--- src/rtl/ads8865_sampler.sv ---
// ads8865_sampler: periodic start generator and result capture for the ADS8865 serial driver.
// Define ADS8865_AVG_EN to box-car average 2^AVG_LOG2 accepted samples per output word.
module ads8865_sampler #(
    parameter int BITS     = 16,
    parameter int PERIOD   = 1000,
    parameter int AVG_LOG2 = 2
) (
    input  logic            clk,
    input  logic            rst,
    input  logic            en,
    output logic            adc_start,
    input  logic            adc_busy,
    input  logic [BITS-1:0] adc_data,
    output logic [BITS-1:0] out_data,
    output logic            out_valid,
    input  logic            out_ready,
    output logic            overrun
);
    localparam int CW = $clog2(PERIOD + 1);

    typedef enum logic [1:0] {IDLE, START, CAPTURE, WAIT_LO} state_t;

    state_t          state_q, state_d;
    logic [CW-1:0]   cnt_q, cnt_d;
    logic [BITS-1:0] data_q, data_d, word;
    logic            start_q, start_d;
    logic            valid_q, valid_d;
    logic            overrun_q, overrun_d;
    logic            prime_q, prime_d;
    logic            tick, take, load;

    if (PERIOD < 2 || AVG_LOG2 < 1) begin : g_bad_cfg
        $error("ads8865_sampler: PERIOD must be >= 2 and AVG_LOG2 >= 1");
    end

    assign tick = en && cnt_q == CW'(PERIOD - 1);
    // The word latched on a start belongs to the previous conversion, so the first one after enable is stale.
    assign take = state_q == CAPTURE && en && !prime_q;

`ifdef ADS8865_AVG_EN
    localparam int AW = BITS + AVG_LOG2;

    logic [AW-1:0]       acc_q, acc_d, sum;
    logic [AVG_LOG2-1:0] num_q, num_d;
    logic                last;

    always_comb begin
        sum   = acc_q + AW'(adc_data);
        last  = num_q == '1;
        load  = take && last;
        word  = BITS'(sum >> AVG_LOG2);
        acc_d = !en ? '0 : take ? (last ? '0 : sum) : acc_q;
        num_d = !en ? '0 : take ? num_q + 1'b1 : num_q;
    end

    always_ff @(posedge clk or negedge rst) begin
        if (!rst) begin
            acc_q <= '0;
            num_q <= '0;
        end else begin
            acc_q <= acc_d;
            num_q <= num_d;
        end
    end
`else
    always_comb begin
        load = take;
        word = adc_data;
    end
`endif

    always_comb begin
        cnt_d     = (en && !tick) ? cnt_q + 1'b1 : '0;
        start_d   = state_q == IDLE && tick;
        state_d   = (state_q == IDLE && tick)         ? START   :
                    (state_q == START)                ? CAPTURE :
                    (state_q == CAPTURE)              ? WAIT_LO :
                    (state_q == WAIT_LO && !adc_busy) ? IDLE    : state_q;
        prime_d   = !en || (prime_q && state_q != CAPTURE);
        valid_d   = load || (valid_q && !out_ready);
        data_d    = load ? word : data_q;
        overrun_d = en && (overrun_q || (tick && state_q != IDLE) || (load && valid_q && !out_ready));
    end

    always_ff @(posedge clk or negedge rst) begin
        if (!rst) begin
            state_q   <= IDLE;
            cnt_q     <= '0;
            start_q   <= 1'b0;
            valid_q   <= 1'b0;
            data_q    <= '0;
            overrun_q <= 1'b0;
            prime_q   <= 1'b1;
        end else begin
            state_q   <= state_d;
            cnt_q     <= cnt_d;
            start_q   <= start_d;
            valid_q   <= valid_d;
            data_q    <= data_d;
            overrun_q <= overrun_d;
            prime_q   <= prime_d;
        end
    end

    assign adc_start = start_q;
    assign out_valid = valid_q;
    assign out_data  = data_q;
    assign overrun   = overrun_q;
endmodule
--- config.mk ---
export PLATFORM = ihp-sg13g2
export DESIGN_NAME = ads8865_sampler
export DESIGN_NICKNAME = d
export VERILOG_FILES = /design/src/rtl/ads8865_sampler.sv
export SDC_FILE = /design/constraint.sdc
export NUM_CORES = 1
export LEC_CHECK = 0
export BUFFER_PORTS_ARGS = -buffer_cell sg13g2_buf_2
export CAP_MARGIN = 25
export CORE_MARGIN = 24
export CORE_UTILIZATION = 55
export CTS_CLUSTER_DIAMETER = 60
export DETAILED_ROUTE_END_ITERATION = 7
export PLACE_DENSITY = 0.85
export SYNTH_ARGS = -nofsm -noshare
export SYNTH_HDL_FRONTEND = slang
export SYNTH_SLANG_ARGS = --single-unit
--- constraint.sdc ---
create_clock -name clk -period 1.8 [get_ports clk]
set_input_delay 0.18 -clock clk [delete_from_list [all_inputs] [get_ports clk]]
set_output_delay 0.18 -clock clk [all_outputs]
set_load 0.02 [all_outputs]
==> reports/qor.csv, run 1 <==
metric,value,unit
p_per_area,698,mW/mm2
hp-class,input port to flip-flop,
dr_wl_metal4,41,um
core-area,0.00429,mm2
rr_worst_depth,4,
diodes,0,
final_common_cell,buf_2,
slowest_stage,buf_1,
die_y,115,um
multi_input_area,826,um2
grtUsagemetal2,11.1,%
final_layout_size_suffix_gt1_share,31.9,%
wl,4.12,mm
worst_hold_path.endpoint,out_data[9],
post-route-period-util,58.2,%
drt-vias-per-instance,5.73,
synthCells,108,
clock-sinks,32,
outcome,"complete, no violations",
worstMarginPinSlew,0.240,ns
grt_pass1_wl,6.39,mm
dpl_worst_slack,0.760,ns
yosys_warnings,1,
ys_seq_elements,32,
grt_max_degree,9,
maxCapViolations,0,
via_count,916,
timing.rr.start,state_q[1],
htree_levels,3,
busiest_layer,Metal2,
clk_path_buf_depth,2,
syn-cell-area,0.00246,mm2
grt_pass1_vias,1010,
critPathArrivalTime,1.15,ns
first_pass_iters,6,
p_leak,103,nW
finClkSkew,0.00615,ns
avgSynthCellArea,22.8,um2
critPathTopFamily,simple AND/OR/NAND/NOR gates,
cts-root-buf,buf_2,
dpl.hpwl,3.26,mm
reg2reg_to,out_data[13],
cp_slowest_stage_delay,0.22,ns
cts_tree,done,
antenna_found_initial,0,
syn_nets,129,
final_util,67.5,%
cts.reportedPaths.clkPinSlew,0.05,ns
clk_latency,0.23,ns
wire_per_inst,25.7,um
cts_setup_buffers,0,
placement_rows,17,
critical_path.endpoint_type,flip-flop,
path_cells,nor2b_2 > and3_1 > buf_1 > mux2_1,
use_metal4,0,%
startpoint_type,flip-flop,
worstHoldStart,adc_data[9],
ant_nets,0,
metal3_wirelength,2.02,mm
ctsResizeCount,0,
r2r_slack,0.75,ns
initial_core_util,57.4,%
synth_ff_type,dfrbpq_1,
ctsHoldBuffers,0,
max_freq,954,MHz
fin_setup_tns,0,ns
fin_crit,1.05,ns
fanout_violations,0,
ir_drop,0.00530,V
cp_num_buf_inv,1,
overflow,0,
finalSetupViolCount,0,
finalHoldViolCount,0,
hold_depth,2,
metal3_usage,8.11,%
area_growth,17.5,%
die_area,0.0132,mm2
cp.required,1.91,ns
place_congestion,0.539,
taps,0,
cts_inserted_buffers,9,
seqCellArea,0.00157,mm2
slew_violations,0,
synth_cell_type_count,22,
final_cell_mix,"buf_2, dfrbpq_1, mux2_1",
drc,0,
ios,40,
drtIter0Drc,96,
rsz0062_at_grt,false,
slew_headroom,90.4,%
final_nets,183,
cp_max_fo,8,
crit_cells,4,
fp.dieW,115,um
ys_seq_area_share,63.7,%
track_usage,4.72,%
wl_metal2,2.06,mm
finalWorstSetupSlack,0.752,ns
critical_path_class,flip-flop to flip-flop,
port_buffers,39,
n_fill_cell,201,
## routing by layer
metal   part of all wire [%]  vias up
Metal4                   1.0        0
Metal2                    50      414
Metal3                    49        4
Metal5                     0        -
Metal1                     -      498
## worst reg2reg max path: stages (launching register included)
cell and delay, ns:
dfrbpq_1 0.21, nor2b_2 0.13, and3_1 0.16, buf_1 0.22
mux2_1 0.22
## cells in the mapped netlist (4+ instances only)
master | n | area [um2]
nand2_1 | 4 | 29.0
nor2b_1 | 4 | 36.3
nor3_1 | 4 | 36.3
xnor2_1 | 6 | 87.1
inv_1 | 4 | 21.8
mux2_1 | 16 | 290
a21oi_1 | 6 | 54.4
dfrbpq_1 | 32 | 1570
nor2_1 | 13 | 94.3
## cell type report
cell class,count,area share [%]
flip-flops and latches,32,54.2
multi-input cells,70,28.5
repair buffers,45,13.7
clock buffers,9,2.82
inverters,4,0.752
## power by group
| group | switching (mW) | internal [mW] |
|---|---|---|
| clock network | 0.141 | 0.0976 |
| registers | 0.0741 | 1.25 |
| logic | 0.224 | 0.232 |
## flip-flops by register name, indices dropped and copies added, names as in the netlist
name,count
out_valid,1
adc_start,1
overrun,1
cnt_q,10
state_q,2
out_data,16
prime_q,1
## worst max path at each step
stage	startpoint	end	slack (ns)
after global routing	state_q[1]	out_data[13]	0.67
after global placement	state_q[1]	out_data[15]	0.80
after CTS	state_q[1]	out_data[13]	0.74
after detailed placement	state_q[1]	out_data[13]	0.76
after floorplan	state_q[1]	out_data[0]	0.92
final	state_q[1]	out_data[13]	0.75
## through the flow
| step | power (mW) | hold slack [ns] | cells | area (um2) |
|---|---|---|---|---|
| after global routing | 2.12 | 0.106 | 160 | 2890 |
| after CTS | 2.04 | 0.124 | 160 | 2890 |
| final | 2.02 | 0.144 | 160 | 2890 |
| after detailed placement | 1.80 | 0.298 | 151 | 2810 |
| after global placement | 1.79 | 0.289 | 151 | 2810 |
| after floorplan | 1.61 | 0.265 | 108 | 2460 |
## logic make-up after synthesis
| family | share of synthesized area, % |
|---|---|
| AND/OR/NAND/NOR | 14.2 |
| flip-flops | 63.7 |
| multiplexers | 11.8 |
| AO/OA/AOI/OAI | 3.39 |
| XOR/XNOR | 4.13 |
| buffers and inverters | 2.80 |
Power figures use the tool's default switching activity.
==> inputs of run 2 (changes only) <==
--- a/config.mk
+++ b/config.mk
@@ -5,13 +5,14 @@
 export SDC_FILE = /design/constraint.sdc
 export NUM_CORES = 1
 export LEC_CHECK = 0
+export ABC_AREA = 1
 export BUFFER_PORTS_ARGS = -buffer_cell sg13g2_buf_2
 export CAP_MARGIN = 25
 export CORE_MARGIN = 24
-export CORE_UTILIZATION = 55
+export CORE_UTILIZATION = 51
 export CTS_CLUSTER_DIAMETER = 60
 export DETAILED_ROUTE_END_ITERATION = 7
-export PLACE_DENSITY = 0.85
+export PLACE_DENSITY = 0.8
 export SYNTH_ARGS = -nofsm -noshare
 export SYNTH_HDL_FRONTEND = slang
 export SYNTH_SLANG_ARGS = --single-unit
==> constraint.sdc (replaced) <==
create_clock -name clk -period 1.01 [get_ports clk]
set_input_delay 0.101 -clock clk [delete_from_list [all_inputs] [get_ports clk]]
set_output_delay 0.101 -clock clk [all_outputs]
set_load 0.02 [all_outputs]
==> reports/qor.csv, run 2 <==
metric,value,unit,change
port_buffers,39,,unchanged
rr_worst_depth,5,,+1
multi_input_area,751,um2,-9.0%
critPathTopFamily,simple AND/OR/NAND/NOR gates,,
synth_ff_type,dfrbpq_1,,
ys_seq_area_share,65.5,%,+1.8 points
place_congestion,0.555,,+3.0%
max_freq,1080,MHz,+13%
placement_rows,17,,unchanged
final_util,69.3,%,+1.8 points
rsz0062_at_grt,true,,
fanout_violations,0,,unchanged
cp_slowest_stage_delay,0.20,ns,-0.02 ns
grt_pass1_vias,1093,,+8.2%
maxCapViolations,0,,unchanged
cts-root-buf,buf_2,,
drtIter0Drc,75,,-22%
slew_violations,0,,unchanged
dpl-instance-area,0.00286,mm2,+1.6%
grt_pass1_wl,7.33,mm,+15%
via_count,1033,,+13%
clk_path_buf_depth,2,,unchanged
startpoint_type,flip-flop,,
wire_per_inst,25.4,um,-1.4%
p_total,3.63,mW,+80%
cts_inserted_buffers,9,,unchanged
final_cell_mix,"buf_2, dfrbpq_1, buf_1",,
fin_crit,0.927,ns,-0.121 ns
cp.required,1.12,ns,-0.79 ns
grt_max_degree,9,,unchanged
hold_depth,2,,unchanged
avgSynthCellArea,22.0,um2,-3.7%
reg2reg_to,cnt_q[7],,
design_area,0.00304,mm2,+4.9%
fp.dieW,117,um,+1.4%
finalSetupViolCount,0,,unchanged
clock-sinks,32,,unchanged
cp_common_cell,nand3_1,,
synthMostInstantiatedCell,dfrbpq_1,,
synth_cell_type_count,19,,-14%
path_cells,nand3_1 > nor3_2 > nand3_1 > nand2b_2 > nor2b_2,,
htree_levels,3,,unchanged
final_nets,205,,+12%
finClkSkew,0.00666,ns,+0.000518 ns
wl,4.62,mm,+12%
largest_reg_flops,16,,unchanged
track_usage,4.95,%,+0.23 points
slew_headroom,91.0,%,+0.53 points
first_pass_iters,4,,-2
ant_nets,0,,unchanged
antenna_found_initial,0,,unchanged
ios,40,,unchanged
seqCellArea,0.00157,mm2,+0.23%
core-area,0.00438,mm2,+2.2%
critical_path.endpoint_type,flip-flop,,
syn-cell-area,0.00239,mm2,-2.8%
clk_latency,0.23,ns,about the same
die_y,117,um,+1.4%
ctsHoldBuffers,0,,unchanged
p_leak,104,nW,+0.59%
yosysTopAreaCellShare,65.5,%,+1.8 points
diodes,0,,unchanged
overflow,0,,unchanged
critical_path_class,flip-flop to flip-flop,,
synthCells,109,,+0.93%
p_per_area,1200,mW/mm2,+71%
worst_hold_path.endpoint,out_data[4],,
cts.reportedPaths.clkPinSlew,0.05,ns,about the same
finalHoldViolCount,0,,unchanged
slowest_stage,dfrbpq_2,,
post-route-period-util,91.8,%,+34 points
drt-vias-per-instance,5.68,,-0.86%
cp_max_fo,6,,-2
worstMarginPinSlew,0.226,ns,-0.0134 ns
yosys_warnings,1,,unchanged
drc,0,,unchanged
n_fill_cell,201,,unchanged
dpl.hpwl,3.61,mm,+11%
worstHoldStart,adc_data[4],,
final_layout_size_suffix_gt1_share,33.5,%,+1.6 points
timing.rr.start,cnt_q[1],,
synth.largest_area_cell,dfrbpq_1,,
final_common_cell,buf_2,,
area_growth,26.8,%,
netlist_top_cells_area,"dfrbpq_1, mux2_1, a21oi_1",,
r2r_slack,0.08,ns,-0.67 ns
ys_seq_elements,32,,unchanged
taps,0,,unchanged
ir_drop,0.00666,V,+26%
die_area,0.0136,mm2,+2.8%
critPathArrivalTime,1.04,ns,-0.11 ns
syn_nets,130,,+0.78%
initial_core_util,54.6,%,-2.8 points
outcome,"complete, no violations",,
synth_common_cells,"dfrbpq_1, mux2_1, inv_1",,
hp-class,input port to flip-flop,,
cp_num_buf_inv,0,,-1
cts_tree,done,,
## run 2: cell types whose count changed after synthesis, moves of 2 or more
| cell | before | now |
|---|---|---|
| and3_1 | 2 | 0 |
| nor2b_1 | 4 | 1 |
| nor2_1 | 13 | 8 |
| inv_1 | 4 | 10 |
| o21ai_1 | 2 | 4 |
| xnor2_1 | 6 | 1 |
| a21oi_1 | 6 | 8 |
| nand2_1 | 4 | 9 |
| nand3_1 | 2 | 5 |
## run 2: cell type report
cell class / instances / area share, %
flip-flops and latches: 32 / 51.8
inverters: 10 / 1.79
repair buffers: 66 / 19.0
multi-input cells: 65 / 24.7
clock buffers: 9 / 2.69
## run 2: repair_timing
item                                    in CTS  in global routing
endpoints found under the setup margin       1                 20
setup buffers                                2                  8
pin swaps                                    3                  4
gates resized for setup                      0                  6
hold endpoints to repair                     0                  0
## run 2: layer usage
layer / wire length [um] / global-route usage (%) / vias up / share of wire (%)
Metal1: - / - / 539 / -
Metal2: 2270 / 12.0 / 468 / 49
Metal3: 2200 / 8.18 / 26 / 48
Metal4: 151 / 0 / 0 / 3.3
Metal5: 0 / 0 / - / 0
## run 2: through the flow
| step | setup slack (ns) | std cells | TNS (ns) | hold WS (ns) |
|---|---|---|---|---|
| after CTS | 0.0180 | 174 | 0 | 0.0536 |
| after floorplan | 0.0839 | 109 | 0 | 0.198 |
| after detailed placement | 0.0175 | 163 | 0 | 0.290 |
| after global placement | 0.0626 | 163 | 0 | 0.281 |
| after global routing | -0.0236 | 182 | -0.0460 | 0.0302 |
| final | 0.0828 | 182 | 0 | 0.0631 |
## run 2: cells by family after synthesis
family                    synth area share (%)
AOI/OAI and AO/OA                         4.55
and+or+nand+nor                           13.6
xor gates and xnor gates                 0.607
buffers and inverters                     3.64
muxes                                     12.1
DFF                                       65.5
## run 2: report_power, final
group / switching, mW / total, mW / internal, mW
registers: 0.114 / 2.34 / 2.23
clock network: 0.267 / 0.441 / 0.174
logic: 0.435 / 0.851 / 0.416
## run 2: worst max-delay path by stage
stage | startpoint | end | slack (ns) | cells past startpoint
finish | cnt_q[1] | cnt_q[7] | 0.08 | 5
global route | cnt_q[1] | cnt_q[9] | -0.02 | 5
CTS | cnt_q[0] | cnt_q[7] | 0.02 | 5
detailed placement | cnt_q[0] | cnt_q[7] | 0.02 | 5
global placement | cnt_q[0] | cnt_q[9] | 0.06 | 5
floorplan | cnt_q[0] | cnt_q[7] | 0.08 | 5
==> inputs of run 3 (changes only) <==
--- a/config.mk
+++ b/config.mk
@@ -9,10 +9,10 @@
 export BUFFER_PORTS_ARGS = -buffer_cell sg13g2_buf_2
 export CAP_MARGIN = 25
 export CORE_MARGIN = 24
-export CORE_UTILIZATION = 51
+export CORE_UTILIZATION = 50
 export CTS_CLUSTER_DIAMETER = 60
 export DETAILED_ROUTE_END_ITERATION = 7
-export PLACE_DENSITY = 0.8
+export PLACE_DENSITY = 0.79
 export SYNTH_ARGS = -nofsm -noshare
 export SYNTH_HDL_FRONTEND = slang
 export SYNTH_SLANG_ARGS = --single-unit
==> reports/qor.csv, run 3 (synthesized netlist as in run 2, its figures left out) <==
metric,value,unit,change
outcome,"complete, no violations",,
area_growth,24.5,%,
port_buffers,39,,unchanged
worst_hold_path.endpoint,out_data[3],,
core-area,0.00444,mm2,+1.4%
drc,0,,unchanged
slew_headroom,91.2,%,+0.25 points
final_layout_size_suffix_gt1_share,35.1,%,+1.5 points
power.share.sequential,64.7,%,+0.3 points
worstHoldStart,adc_data[3],,
fin_crit,0.959,ns,+0.0315 ns
worstMarginPinSlew,0.220,ns,-0.00622 ns
cp_max_fo,6,,unchanged
largest_reg_flops,16,,unchanged
drt-vias-per-instance,5.54,,-2.4%
metal3_usage,8.03,%,-0.16 points
hp-class,input port to flip-flop,,
post-route-period-util,94.9,%,+3.1 points
grtUsagemetal2,12.1,%,+0.040 points
maxCapViolations,0,,unchanged
p_per_area,1210,mW/mm2,+1.4%
r2r_slack,0.05,ns,-0.03 ns
swShare,22.3,%,-0.13 points
rr_worst_depth,5,,unchanged
overflow,0,,unchanged
instances_no_fill,174,,-4.4%
drtIter0Drc,44,,-41%
dpl.hpwl,3.73,mm,+3.5%
clock-sinks,32,,unchanged
fanout_violations,0,,unchanged
wl,4.52,mm,-2.2%
final_cell_mix,"buf_2, dfrbpq_1, mux2_1",,
final_nets,197,,-3.9%
cts_inserted_buffers,9,,unchanged
p_clk_share,11.8,%,-0.4 points
place_congestion,0.555,,about the same
antenna_found_initial,0,,unchanged
startpoint_type,flip-flop,,
ant_nets,0,,unchanged
wire_per_inst,26.0,um,+2.3%
ios,40,,unchanged
finClkSkew,0.00506,ns,-0.00160 ns
clk_latency,0.23,ns,about the same
grt_pass1_vias,1065,,-2.6%
reg2reg_to,cnt_q[7],,
first_pass_iters,4,,unchanged
taps,0,,unchanged
dr_wl_metal4,32,um,-79%
placement_rows,17,,unchanged
use_metal4,0,%,unchanged
htree_levels,3,,unchanged
hold_depth,2,,unchanged
cts_tree,done,,
die_y,117,um,+0.59%
ir_drop,0.00528,V,-21%
cts.reportedPaths.clkPinSlew,0.05,ns,about the same
fin_setup_tns,0,ns,unchanged
final_common_cell,buf_2,,
slew_violations,0,,unchanged
rsz0062_at_grt,true,,
p_int,2.81,mW,-0.31%
die_area,0.0137,mm2,+1.2%
finalSetupViolCount,0,,unchanged
diodes,0,,unchanged
metal3_wirelength,2.04,mm,-7.1%
switching_power,0.807,mW,-1.0%
design_area,0.00298,mm2,-1.9%
initial_core_util,53.9,%,-0.76 points
critical_path.endpoint_type,flip-flop,,
critical_path_class,flip-flop to flip-flop,,
busiest_layer,Metal2,,
dp_cells,162,,-0.61%
timing.rr.start,cnt_q[1],,
p_leak,111,nW,+7.5%
grt_pass1_wl,7.14,mm,-2.6%
cts-root-buf,buf_2,,
grt_max_degree,9,,unchanged
fp.dieW,117,um,+0.59%
clk_path_buf_depth,2,,unchanged
max_freq,1040,MHz,-3.3%
via_count,964,,-6.7%
cp.required,1.12,ns,about the same
combinationalPowerShare,23.5,%,about the same
critPathArrivalTime,1.07,ns,+0.03 ns
track_usage,4.91,%,-0.033 points
finalHoldViolCount,0,,unchanged
p_total,3.61,mW,-0.48%
wl_metal2,2.44,mm,+7.6%
dpl-instance-area,0.00286,mm2,about the same
run 3: cell types whose count changed in the layout (fill, tap and decap cells not counted), sizes merged:
cell / before / now
buf: 75 / 67
run 3: layout make-up:
type                       count  area [um2]
timing repair buffer          58         519
fill                         200        1460
multi-input combinational     65         755
sequential                    32        1570
inverter                      10        54.4
clock buffer                   9        81.6
run 3: power by group through the flow:
stage               Clock [mW]  Combinational [mW]  Sequential (mW)
floorplan                    0               0.272             2.53
global placement             0               0.820             2.35
detailed placement           0               0.846             2.37
CTS                      0.446               0.856             2.34
global route             0.498               0.908             2.37
finish                   0.427               0.850             2.34
run 3: how the worst max path moves through the flow:
stage	start	endpoint	slack (ns)	cells past startpoint
finish	cnt_q[1]	cnt_q[7]	0.05	5
global route	cnt_q[1]	cnt_q[7]	-0.04	5
CTS	cnt_q[1]	cnt_q[7]	0.01	5
detailed placement	state_q[0]	out_data[6]	0.01	5
global placement	state_q[0]	out_data[6]	0.06	5
floorplan	cnt_q[0]	cnt_q[7]	0.08	5
run 3: metrics by stage:
| step | setup slack (ns) | hold WS [ns] | util (%) |
|---|---|---|---|
| after floorplan | 0.0839 | 0.198 | - |
| after global placement | 0.0578 | 0.282 | 64.3 |
| after detailed placement | 0.0129 | 0.284 | 64.3 |
| after CTS | 0.0144 | 0.0464 | 66.6 |
| after global routing | -0.0416 | 0.0220 | 67.1 |
| final | 0.0513 | 0.0613 | 67.1 |
run 3: timing repair:
item	CTS	global route
resized for setup	1	4
pin swaps	3	4
hold buffers	0	0
setup buffers	2	1
setup endpoints to repair	3	7
run 3: critical path, cell delays in order (launching register included):
cell and delay, ns:
dfrbpq_2 0.21, nand3_1 0.12, nor3_2 0.18, nand3_1 0.18, nand2b_2 0.05, nor2b_2 0.10
run 3: metal layers:
metal | vias to the layer above | share of wire, %
Metal3 | 8 | 45
Metal1 | 524 | -
Metal5 | - | 0
Metal4 | 0 | 0.71
Metal2 | 432 | 54
